[config.mk]
export PLATFORM = asap7
export DESIGN_NAME = wb_stage_buf
export DESIGN_NICKNAME = d
export VERILOG_FILES = /design/src/rtl/wb_stage_buf.sv
export SDC_FILE = /design/constraint.sdc
export NUM_CORES = 1
export LEC_CHECK = 0
export BUFFER_PORTS_ARGS = -buffer_cell BUFx2_ASAP7_75t_R
export CORE_UTILIZATION = 55
export CORNER = BC
export CTS_BUF_LIST = BUFx2_ASAP7_75t_R
export DETAILED_ROUTE_END_ITERATION = 6
export HOLD_SLACK_MARGIN = 6.0
export PLACE_DENSITY_LB_ADDON = 0.3
export SLEW_MARGIN = 20
export SYNTH_ARGS = -nofsm -noshare
export SYNTH_HDL_FRONTEND = slang
export SYNTH_SLANG_ARGS = --single-unit
[constraint.sdc]
# times in ps, capacitances in fF
create_clock -name clk -period 300 [get_ports clk]
set_clock_uncertainty 20 [all_clocks]
set_input_delay 60 -clock clk [delete_from_list [all_inputs] [get_ports clk]]
set_output_delay 60 -clock clk [all_outputs]
set_load 2 [all_outputs]
[src/rtl/wb_stage_buf.sv]
// Writeback stage: load alignment/extension plus an in-order capture buffer for
// Dcache results that land while the pipeline is held. Optional counters: WB_PERF_EN.
module wb_stage_buf #(
  parameter int XLEN      = 32,
  parameter int RA_W      = 5,
  parameter int BUF_DEPTH = 2,
  parameter int CNT_W     = $clog2(BUF_DEPTH + 1),
  parameter int OFF_W     = $clog2(XLEN / 8)
) (
  input  logic             clk,
  input  logic             rst,
  input  logic [XLEN-1:0]  memwb_op_c_i,
  input  logic [RA_W-1:0]  memwb_reg_waddr_i,
  input  logic             memwb_reg_we_i,
  input  logic             memwb_mtype_i,
  input  logic [1:0]       memwb_width_i,
  input  logic             memwb_unsigned_i,
  input  logic [OFF_W-1:0] memwb_addr_off_i,
  input  logic [XLEN-1:0]  Dcache_data_i,
  input  logic             fc_Dcache_data_valid_i,
  input  logic             fc_flush_wb_i,
  input  logic             fc_bk_wb_i,
  output logic [XLEN-1:0]  wb_op_c_o,
  output logic [RA_W-1:0]  wb_reg_waddr_o,
  output logic             wb_reg_we_o,
  output logic             wb_busy_o,
  output logic             wb_misalign_o,
  output logic             wb_ovf_o,
  output logic [CNT_W-1:0] wb_buf_cnt_o
`ifdef WB_PERF_EN
  ,
  output logic [31:0]      perf_capt_o,
  output logic [31:0]      perf_drop_o
`endif
);

  localparam int PTR_W = (BUF_DEPTH > 1) ? $clog2(BUF_DEPTH) : 1;

  function automatic logic [XLEN-1:0] align_load(input logic [XLEN-1:0]  raw,
                                                 input logic [OFF_W-1:0] off,
                                                 input logic [1:0]       width,
                                                 input logic             uns);
    logic [XLEN-1:0]        sh;
    logic signed [7:0]      b;
    logic signed [15:0]     h;
    logic signed [XLEN-1:0] ext;
    sh  = raw >> {off, 3'b000};
    b   = sh[7:0];
    h   = sh[15:0];
    ext = '0;
    case (width)
      2'b01:   ext = uns ? $signed({{(XLEN-8){1'b0}}, sh[7:0]}) : b;
      2'b10:   ext = uns ? $signed({{(XLEN-16){1'b0}}, sh[15:0]}) : h;
      2'b11:   ext = $signed(raw);
      default: ext = '0;
    endcase
    return ext;
  endfunction

  function automatic logic misaligned(input logic [OFF_W-1:0] off, input logic [1:0] width);
    return ((width == 2'b10) && off[0]) || ((width == 2'b11) && (off != '0));
  endfunction

  function automatic logic [PTR_W-1:0] ptr_inc(input logic [PTR_W-1:0] p);
    return (p == PTR_W'(BUF_DEPTH - 1)) ? '0 : p + 1'b1;
  endfunction

  function automatic logic [31:0] sat_inc(input logic [31:0] v);
    return (v == 32'hFFFF_FFFF) ? v : v + 32'd1;
  endfunction

  logic [XLEN-1:0]  buf_data [BUF_DEPTH];
  logic [RA_W-1:0]  buf_addr [BUF_DEPTH];
  logic [PTR_W-1:0] head, tail;
  logic [CNT_W-1:0] cnt;
  logic             ovf;

  logic [XLEN-1:0]  aligned;
  logic             mis, load_vld, empty, full, pop, push_req, push_ok, drop;

  assign aligned  = align_load(Dcache_data_i, memwb_addr_off_i, memwb_width_i, memwb_unsigned_i);
  assign mis      = misaligned(memwb_addr_off_i, memwb_width_i);
  assign load_vld = fc_Dcache_data_valid_i & memwb_mtype_i;
  assign empty    = (cnt == '0);
  assign full     = (cnt == CNT_W'(BUF_DEPTH));
  // Drain pops one per cycle; a capture is allowed during hold or alongside a drain.
  assign pop      = !empty && !fc_bk_wb_i;
  assign push_req = load_vld && memwb_reg_we_i && !mis && (fc_bk_wb_i || !empty);
  assign push_ok  = push_req && (!full || pop);
  assign drop     = push_req && full && !pop;

  always_comb begin
    wb_op_c_o      = '0;
    wb_reg_waddr_o = memwb_reg_waddr_i;
    wb_reg_we_o    = 1'b0;
    if (fc_bk_wb_i) begin
      if (!empty) begin
        wb_op_c_o      = buf_data[head];
        wb_reg_waddr_o = buf_addr[head];
      end
    end else if (!empty) begin
      wb_op_c_o      = buf_data[head];
      wb_reg_waddr_o = buf_addr[head];
      wb_reg_we_o    = 1'b1;
    end else if (load_vld) begin
      wb_op_c_o   = aligned;
      wb_reg_we_o = memwb_reg_we_i && !mis;
    end else if (!fc_flush_wb_i) begin
      wb_op_c_o   = memwb_op_c_i;
      wb_reg_we_o = memwb_reg_we_i;
    end
    if (rst) wb_reg_we_o = 1'b0;
  end

  assign wb_busy_o     = !empty && !rst;
  assign wb_misalign_o = load_vld && mis;
  assign wb_ovf_o      = ovf;
  assign wb_buf_cnt_o  = cnt;

  // Buffer storage carries no reset; occupancy and pointers decide validity.
  always_ff @(posedge clk) begin
    if (push_ok) begin
      buf_data[tail] <= aligned;
      buf_addr[tail] <= memwb_reg_waddr_i;
    end
  end

  always_ff @(posedge clk) begin
    if (rst) begin
      head <= '0;
      tail <= '0;
      cnt  <= '0;
      ovf  <= 1'b0;
    end else begin
      if (push_ok) tail <= ptr_inc(tail);
      if (pop)     head <= ptr_inc(head);
      if (push_ok && !pop)      cnt <= cnt + 1'b1;
      else if (!push_ok && pop) cnt <= cnt - 1'b1;
      if (drop) ovf <= 1'b1;
    end
  end

`ifdef WB_PERF_EN
  always_ff @(posedge clk) begin
    if (rst) begin
      perf_capt_o <= '0;
      perf_drop_o <= '0;
    end else begin
      if (push_ok) perf_capt_o <= sat_inc(perf_capt_o);
      if (drop)    perf_drop_o <= sat_inc(perf_drop_o);
    end
  end
`endif

endmodule

Yosys cells after proc, flatten, opt, wreduce, memory -nomap -nowiden --
Memory sizes are Yosys's and may differ from the RTL's. A register that Yosys moved wholly into a read port is not among the register bits. Index checks and enable logic that the tools add are counted.
Cells by class: add/subtract/negate cells 4, equality and inequality tests 4, shift operators 1, muxes and demuxes 24, bitwise logic cells 1, reduce and logical (&&, ||, !) cells 27
Operators by type and width (number):
- two-way mux 32 bit | 7
- case mux 32 bit (3 select lines) | 1
- right shift 32 x 5 -> 16 bit | 1
- logical AND 1 bit | 14
- two-way mux 1 bit | 13
- zero test 1 bit | 7
- == test 2 bit (second input constant) | 3
- two-way mux 5 bit | 1
- two-way mux 2 bit | 2
- nonzero test 2 bit | 2
- logical OR 1 bit | 3
- adder 1 bit (second input constant) | 2
- adder 2 x 1 -> 2 bit (second input constant) | 1
- == test 2 x 1 -> 1 bit (second input constant) | 1
- zero test 2 bit | 1
- subtractor 2 x 1 -> 2 bit (second input constant) | 1
- AND 1 bit | 1
Storage, ports and cells: flip-flop bits (word level) 5, RAM bits 74, input bits 81, output and inout port bits 43, logic and storage cells 67, memories kept 2
Memories:
- buf_data | words 2, bits a word 32, read ports 1, clocked after Yosys merged registers in 1, write ports 1, RTL line 72 | logic [XLEN-1:0] buf_data [BUF_DEPTH];
- buf_addr | words 2, bits a word 5, read ports 1, clocked after Yosys merged registers in 1, write ports 1, RTL line 73 | logic [RA_W-1:0] buf_addr [BUF_DEPTH];

Logic depth before layout (Yosys ltp) --
Gate-level depths: netlist of the first run.
word-level depth 11, depth in mapped cells 8, depth with buffers taken out 5

Worst setup path before layout of the first run --
Ideal clock, no wire load.
kind input to output, start input port memwb_addr_off_i[1], end output port wb_op_c_o[29], arrival 212.4 ps, data required time 220.0 ps, path slack 7.6 ps, cell stages on the path 7, buffers on the path 2, cells stage by stage BUFx6f AND2x4 AO21x1 AO32x2 BUFx6f AO221x1 AO222x2
On the way: longest elaborated chain between the ends 6, elaborated cells between the ends (all ways) 7, classes of those cells 1 x shift; 6 x mux
Ends and longest elaborated chain:
- start, declared | RTL line 18 | input logic [OFF_W-1:0] memwb_addr_off_i,
- right shift 32 x 5 -> 16 bit * | RTL line 47 | sh = raw >> {off, 3'b000};
- two-way mux 32 bit, on equally long branches | RTL line 53, 52
- case mux 32 bit (3 select lines) * | RTL line 51 | case (width)
- two-way mux 32 bit * | RTL line 105 | end else if (load_vld) begin
- two-way mux 32 bit * | RTL line 101 | end else if (!empty) begin
- two-way mux 32 bit * | RTL line 96 | if (fc_bk_wb_i) begin
- end, declared | RTL line 23 | output logic [XLEN-1:0] wb_op_c_o,
Mark *: on every way between the ends. The rest lies on a longest branch, timed or not.

Final worst setup path of the first run --
start register cnt[1] (netlist: wb_buf_cnt_o[1]), end output port wb_op_c_o[31]
On the way: longest elaborated chain between the ends 3, elaborated cells between the ends (all ways) 4, classes of those cells 3 x mux; 1 x reduce/logical
Ends and longest elaborated chain:
- start, declared | RTL line 75 | logic [CNT_W-1:0] cnt;
- start signal, assigned | RTL line 137 | if (push_ok && !pop) cnt <= cnt + 1'b1;
- start signal, assigned | RTL line 138 | else if (!push_ok && pop) cnt <= cnt - 1'b1;
- zero test 2 bit * | RTL line 84 | assign empty = (cnt == '0);
- two-way mux 32 bit, on equally long branches | RTL line 101, 97
- two-way mux 32 bit * | RTL line 96
Marks and branches as above.

==> results of run 1 <==
[cell families after synthesis]
family                    count (synthesis)  share of synthesized area
AOI/OAI and AO/OA                       243                      0.390
xor gates and xnor gates                  2                    0.00439
buffers and inverters                   107                     0.0932
DFF                                      80                      0.319
and+or+nand+nor                         159                      0.193
[Yosys cell counts (all sizes together)]
library cell	count	area share
AO222	32	0.077
AND4	3	0.0042
OR3	5	0.0060
XNOR2	1	0.0022
NAND2	79	0.095
NOR2	40	0.048
OA21	73	0.10
OA211	13	0.021
NAND3	1	0.0022
OAI21	1	0.0016
AND2	20	0.025
AO21	79	0.095
BUF	51	0.059
AO32	1	0.0018
AOI21	3	0.0048
OR2	4	0.0048
AOI221	1	0.0028
AOI211	14	0.034
AO221	25	0.050
AND3	7	0.0086
INV	56	0.034
OAI22	1	0.0020
DFFHQN	80	0.32
XOR2	1	0.0022
[sequential cells by signal (all words and copies together), names as in the netlist, named ones only]
| name | flops |
|---|---|
| wb_ovf_o | 1 |
| buf_data | 64 |
| wb_buf_cnt_o | 2 |
| tail | 1 |
| head | 1 |
| buf_addr | 10 |
[final timing paths]
kind | startpoint | to | cells past startpoint
min reg2reg | buf_data[0][29] | buf_data[0][29] | 2
min | memwb_reg_waddr_i[3] | buf_addr[0][3] | 3
max reg2reg | wb_buf_cnt_o[1] | buf_data[1][29] | 7
max | wb_buf_cnt_o[1] | wb_op_c_o[31] | 6
[what timing repair did]
| item | in CTS | in global routing |
|---|---|---|
| hold buffers | 6 | 0 |
| resized for setup | 24 | 35 |
| setup endpoints to repair | 37 | 37 |
| setup buffers | 13 | 1 |
| hold endpoints to repair | 11 | 0 |
| cloned | 2 | 0 |
| pin swaps | 12 | 1 |
[worst min-delay path, stage by stage]
cell	delay [ps]
BUFx2	11
BUFx2	14
AO21x1	15
[through the flow]
stage               instances  power, mW  worst slack, ps
detailed placement        785       1.01            -15.7
finish                    823       1.24            -3.44
CTS                       822       1.23           0.0965
global placement          785       1.00            -13.3
global route              823       1.27            -9.55
floorplan                 591      0.926             7.56
[layer usage]
| layer | wire, um | track usage |
|---|---|---|
| M2 | 630 | 0.275 |
| M3 | 814 | 0.226 |
| M4 | 251 | 0.0386 |
| M5 | 73 | 0.0337 |
| M6 | 0 | 0 |
| M7 | 0 | 0 |
[final cells by class]
class	count	area, um2	area share
Clock inverter	7	0.875	0.00984
Timing Repair Buffer	182	15.6	0.176
Clock buffer	9	0.656	0.00738
Multi-Input combinational cell	405	43.4	0.488
Sequential cell	80	23.4	0.263
Inverter	56	2.49	0.0280
Tap cell	84	2.45	0.0276
[power by group]
group | switching (mW) | internal [mW] | leakage [nW]
Sequential | 0.0569 | 0.533 | 11.6
Clock | 0.164 | 0.0594 | 0.909
Combinational | 0.174 | 0.254 | 43.5
==> results.json, run 1 <==
{
  "criticalPathCategory": "reg2out",
  "avgViaCountPerCell": 7.63,
  "hp-class": "in2reg",
  "wl_um": 1770,
  "cp.required_ps": 220,
  "arrival_ps": 223,
  "hold_viol_final": 0,
  "yosys_warnings": 1,
  "num_rows": 42,
  "synth.distinct_cells": 31,
  "rsz0062_at_grt": "yes",
  "insertion_delay_ps": 51,
  "ys_ff_latch": 80,
  "placed_area_um2": 84.0,
  "cts_root_buf": "BUFx2",
  "utilization": 0.685,
  "leakagePower_nw": 56.0,
  "diodes": 0,
  "hpwl_um": 1300,
  "drt_first_pass_iters": 4,
  "period_minus_slack_ps": 303,
  "syn2layout_area_growth_pct": 21.6,
  "worst_slack_ps": -3.44,
  "io_pins": 124,
  "outcome": "finished with violations",
  "die_w_um": 13.5,
  "die_area_um2": 183,
  "maxSlewViolCount": 0,
  "slowest_delay_ps": 51,
  "stdcell_area_um2": 88.9,
  "tritoncts": "done",
  "h-tree-depth": 3,
  "cp_num_buf_inv": 2,
  "syn_inst": 591,
  "core_area_um2": 130,
  "syn_area_um2": 73.1,
  "fmax_mhz": 3300,
  "ys_seq_area_frac": 0.319,
  "drtAntennaViolNets": 0,
  "cts.path.max_buffers": 2,
  "layout_common_cells": "BUFx2 (104), AO21x1 (78), DFFHQNx1 (77)",
  "cts_buffers": 9,
  "cp_max_fo": 32,
  "die-height_um": 13.5,
  "vdd.ir_drop.worst_mv": 4.49,
  "vias": 6278,
  "grt_first_pass_wirelength_um": 2730,
  "wl_per_cell_um": 2.15,
  "worstMarginPinSlew_ps": 51.2,
  "grt_pass1_vias": 5753,
  "crit_path_top_delay_cell": "DFFHQNx2",
  "tns_ps": -40.0,
  "cts.sink_count": 80,
  "critPathCaptureType": "primary output",
  "grt-ovfl-total": 0,
  "layout-drive-gt1-share": 0.479,
  "setup_viol": 24,
  "syn_nets": 672,
  "gp_congestion": 0.566,
  "fill_cells": 692,
  "violations": "negative setup slack",
  "nNetsFinal": 815,
  "relSlewSlack": 0.840,
  "first_iter_violations": 165,
  "initial_core_util": 0.563,
  "start_kind": "register",
  "fin_crit_sh": 1.01,
  "cts.clk_slew.worst_paths_ps": 34,
  "cp_top_family": "flip-flops",
  "r2r_setup_slack_ps": 60,
  "power_density_mw_per_mm2": 14000,
  "grtUsageTotal": 0.117,
  "max_cap_violations": 0,
  "drc": 0,
  "grt_max_degree": 39,
  "layout_commonest_cell": "BUFx2",
  "holdWs_ps": 13.7,
  "syn_area_per_cell_um2": 0.124,
  "worstPathCellList": "NAND2x2, NOR2x1, AND3x1, BUFx10, AO222x2, BUFx3",
  "place.port_buffers": 123
}
Note: power is estimated with default switching activity, not from simulation.
==> run 2, diff against run 1 <==
--- a/config.mk
+++ b/config.mk
@@ -5,6 +5,7 @@
 export SDC_FILE = /design/constraint.sdc
 export NUM_CORES = 1
 export LEC_CHECK = 0
+export ABC_AREA = 1
 export BUFFER_PORTS_ARGS = -buffer_cell BUFx2_ASAP7_75t_R
 export CORE_UTILIZATION = 55
 export CORNER = BC
==> run 2 against run 1 <==
  * The flow now finishes without violations
  * Utilization shrank 1.8 points
  * Critical path depth grew 3
  * Wire length is 11% higher
  * Synthesized cell count is 24% higher
  * Sequential power about the same
  * Fmax increased by 3.1%
  * Global-route usage shrank 0.074 points
  * First-iteration DRC count decreased by 41%
  * Sequential share of layout area is 3.1 points lower
  * Synthesized area is 17% higher
  * Setup slack gained 9.2 ps
  * Critical path type is now in2out
==> results.json, run 2 <==
{
  "ff2ff_path_depth": 9,
  "die_area_um2": 210,
  "setup_viol": 0,
  "worstHoldStart": "buf_data[1][27]",
  "syn_nets": 811,
  "cts.path.max_buffers": 2,
  "yosys_warnings": 1,
  "power_density_mw_per_mm2": 12000,
  "start_kind": "input port",
  "grtUsageTotal": 0.117,
  "cts.sink_count": 80,
  "io_pins": 124,
  "core_area_um2": 151,
  "multi_input_area_um2": 56.4,
  "cp.required_ps": 220,
  "h-tree-depth": 3,
  "relSlewSlack": 0.750,
  "diodes": 0,
  "async_reset_ff_frac": 0,
  "synth_area_leader_cell": "DFFHQNx1",
  "synth_common_cells": "NAND2x1 (141), OAI21x1 (133), AO21x1 (119)",
  "syn_area_um2": 85.8,
  "gp_congestion": 0.613,
  "hold_viol_final": 0,
  "vias": 6990,
  "wl_m2_um": 705,
  "die-height_um": 14.5,
  "ys_seq_area_frac": 0.272,
  "drtAntennaViolNets": 0,
  "critPathCaptureType": "primary output",
  "holdWs_ps": 15.6,
  "vdd.ir_drop.worst_mv": 3.59,
  "synth.distinct_cells": 25,
  "cts_buffers": 9,
  "wl_m3_um": 964,
  "initial_core_util": 0.569,
  "r2r-end": "buf_data[1][1]",
  "cp_num_buf_inv": 4,
  "largest_reg_flops": 64,
  "top_register": "buf_data",
  "synth.top_cells.by_area": "DFFHQNx1 (27%), OAI21x1 (18%), NAND2x1 (14%), AO21x1 (12%), OA21x2 (4.8%)",
  "synth_flop_cell": "DFFHQNx1",
  "rsz0062_at_grt": "yes",
  "tns_ps": 0,
  "stdcell_area_um2": 101,
  "fin_crit_sh": 0.981,
  "hold_end": "buf_data[1][27]",
  "syn_inst": 730,
  "whs_path_depth": 1,
  "final-seq-area_um2": 23.3,
  "ys_ff_latch": 80,
  "wl_per_cell_um": 2.03,
  "hp-class": "reg2reg",
  "grt_max_degree": 42,
  "avgViaCountPerCell": 7.25,
  "outcome": "complete, no violations",
  "layout_common_cells": "NAND2x1 (135), BUFx2 (135), OAI21x1 (133)",
  "drt_first_pass_iters": 4,
  "reg2reg_from": "wb_buf_cnt_o[0]",
  "fmax_mhz": 3400,
  "criticalPathCategory": "in2out",
  "cp_top_family": "buffers and inverters",
  "layout-drive-gt1-share": 0.320,
  "syn2layout_area_growth_pct": 17.1,
  "fill_cells": 818,
  "wl_um": 1960,
  "syn_area_per_cell_um2": 0.118,
  "cts_root_buf": "BUFx2",
  "place.port_buffers": 123,
  "worstMarginPinSlew_ps": 80.0,
  "top_layer": "M7",
  "slowest_delay_ps": 23,
  "crit_path_top_delay_cell": "AND3x1",
  "synth_top_area_frac": 0.272,
  "total_power_mw": 1.20,
  "cp-startpoint": "memwb_width_i[1]",
  "synth.most_common_cell": "NAND2x1",
  "grt-ovfl-total": 0,
  "hpwl_um": 1510,
  "nNetsFinal": 950,
  "period_minus_slack_ps": 294,
  "maxSlewViolCount": 0,
  "cp_max_fo": 13,
  "grt_first_pass_wirelength_um": 3190,
  "place_ws_ps": 3.06,
  "leakagePower_nw": 64.1,
  "r2r_setup_slack_ps": 39,
  "die_w_um": 14.5,
  "num_rows": 45,
  "tritoncts": "done",
  "grt_pass1_vias": 6715,
  "drc": 0,
  "max_cap_violations": 0,
  "insertion_delay_ps": 50,
  "routed-wl-m4_um": 204,
  "cts.clk_slew.worst_paths_ps": 27,
  "worstPathCellList": "BUFx2, INVx1, AND3x1, OAI21x1, BUFx6f, NAND2x1, NOR3x1, OAI21x1, BUFx2",
  "worst_slack_ps": 5.74,
  "placed_area_um2": 98.0,
  "arrival_ps": 214,
  "first_iter_violations": 97
}
## run 2: cell count changes after synthesis, moves of 6 or more
| cell | before | now |
|---|---|---|
| OAI21x1 | 1 | 133 |
| NAND2x1 | 79 | 141 |
| AO21x1 | 79 | 119 |
| OA21x2 | 73 | 40 |
| AO222x2 | 32 | 0 |
| AO221x1 | 25 | 0 |
| AOI21x1 | 3 | 26 |
| NOR3x1 | 0 | 17 |
| INVx1 | 54 | 40 |
| AOI211x1 | 14 | 1 |
| OA211x2 | 13 | 1 |
| NOR2x1 | 40 | 32 |
| AND3x1 | 6 | 12 |
## run 2: cells by family after synthesis
logic type	after synthesis	share of synthesized area
compound gates	320	0.388
simple gates	230	0.257
buf+inv	98	0.0793
flops	80	0.272
xor+xnor	2	0.00374
## run 2: per-stage QoR
stage	std cells	utilization
after CTS	962	0.662
after global routing	964	0.666
after global placement	940	0.649
final	964	0.666
after detailed placement	940	0.649
after floorplan	730	-
## run 2: where the power goes
part | switching, mW | internal [mW] | total [mW] | leakage [nW]
clock | 0.150 | 0.0549 | 0.204 | 0.728
combinational | 0.211 | 0.197 | 0.408 | 51.7
sequential | 0.0545 | 0.538 | 0.593 | 11.7
## run 2: what timing repair did
item                                    4_1_cts  5_1_grt
gates cloned                                  1        0
hold endpoints to repair                      1        1
setup buffers                                 4        1
endpoints found under the setup margin       38       37
resized for setup                             6       14
hold buffers                                  1        1
pin swaps                                     1        1
## run 2: worst max path at each step
stage / endpoint / slack (ps) / depth (start not counted)
floorplan: wb_op_c_o[29] / 15 / 9
global placement: wb_op_c_o[14] / 6 / 10
detailed placement: wb_op_c_o[13] / 3 / 10
CTS: wb_op_c_o[7] / 2 / 5
global route: wb_op_c_o[19] / -2 / 9
finish: wb_op_c_o[31] / 6 / 9
## run 2: area by class of cell
type | count | share of cell area
Clock buffer | 10 | 0.00725
Clock inverter | 6 | 0.00435
Inverter | 44 | 0.0209
Multi-Input combinational cell | 553 | 0.560
Sequential cell | 80 | 0.232
Tap cell | 90 | 0.0261
Timing Repair Buffer | 181 | 0.149
## run 2: routing by layer
layer / up-vias / GRT usage
M7: - / 0
M6: 2 / 0
M5: 2 / 0.0389
M4: 81 / 0.0277
M3: 446 / 0.233
M2: 3730 / 0.266
M1: 2729 / -
## run 2: worst reg2reg max path, stage delays in order, from the launching register on
cell and delay [ps]:
DFFHQNx2 48, AND2x6 24, NAND2x2 18, BUFx3 18, NAND2x2 9, NOR2x2 20, NAND2x2 15, BUFx6f 24
NAND2x1 38, OA21x2 18
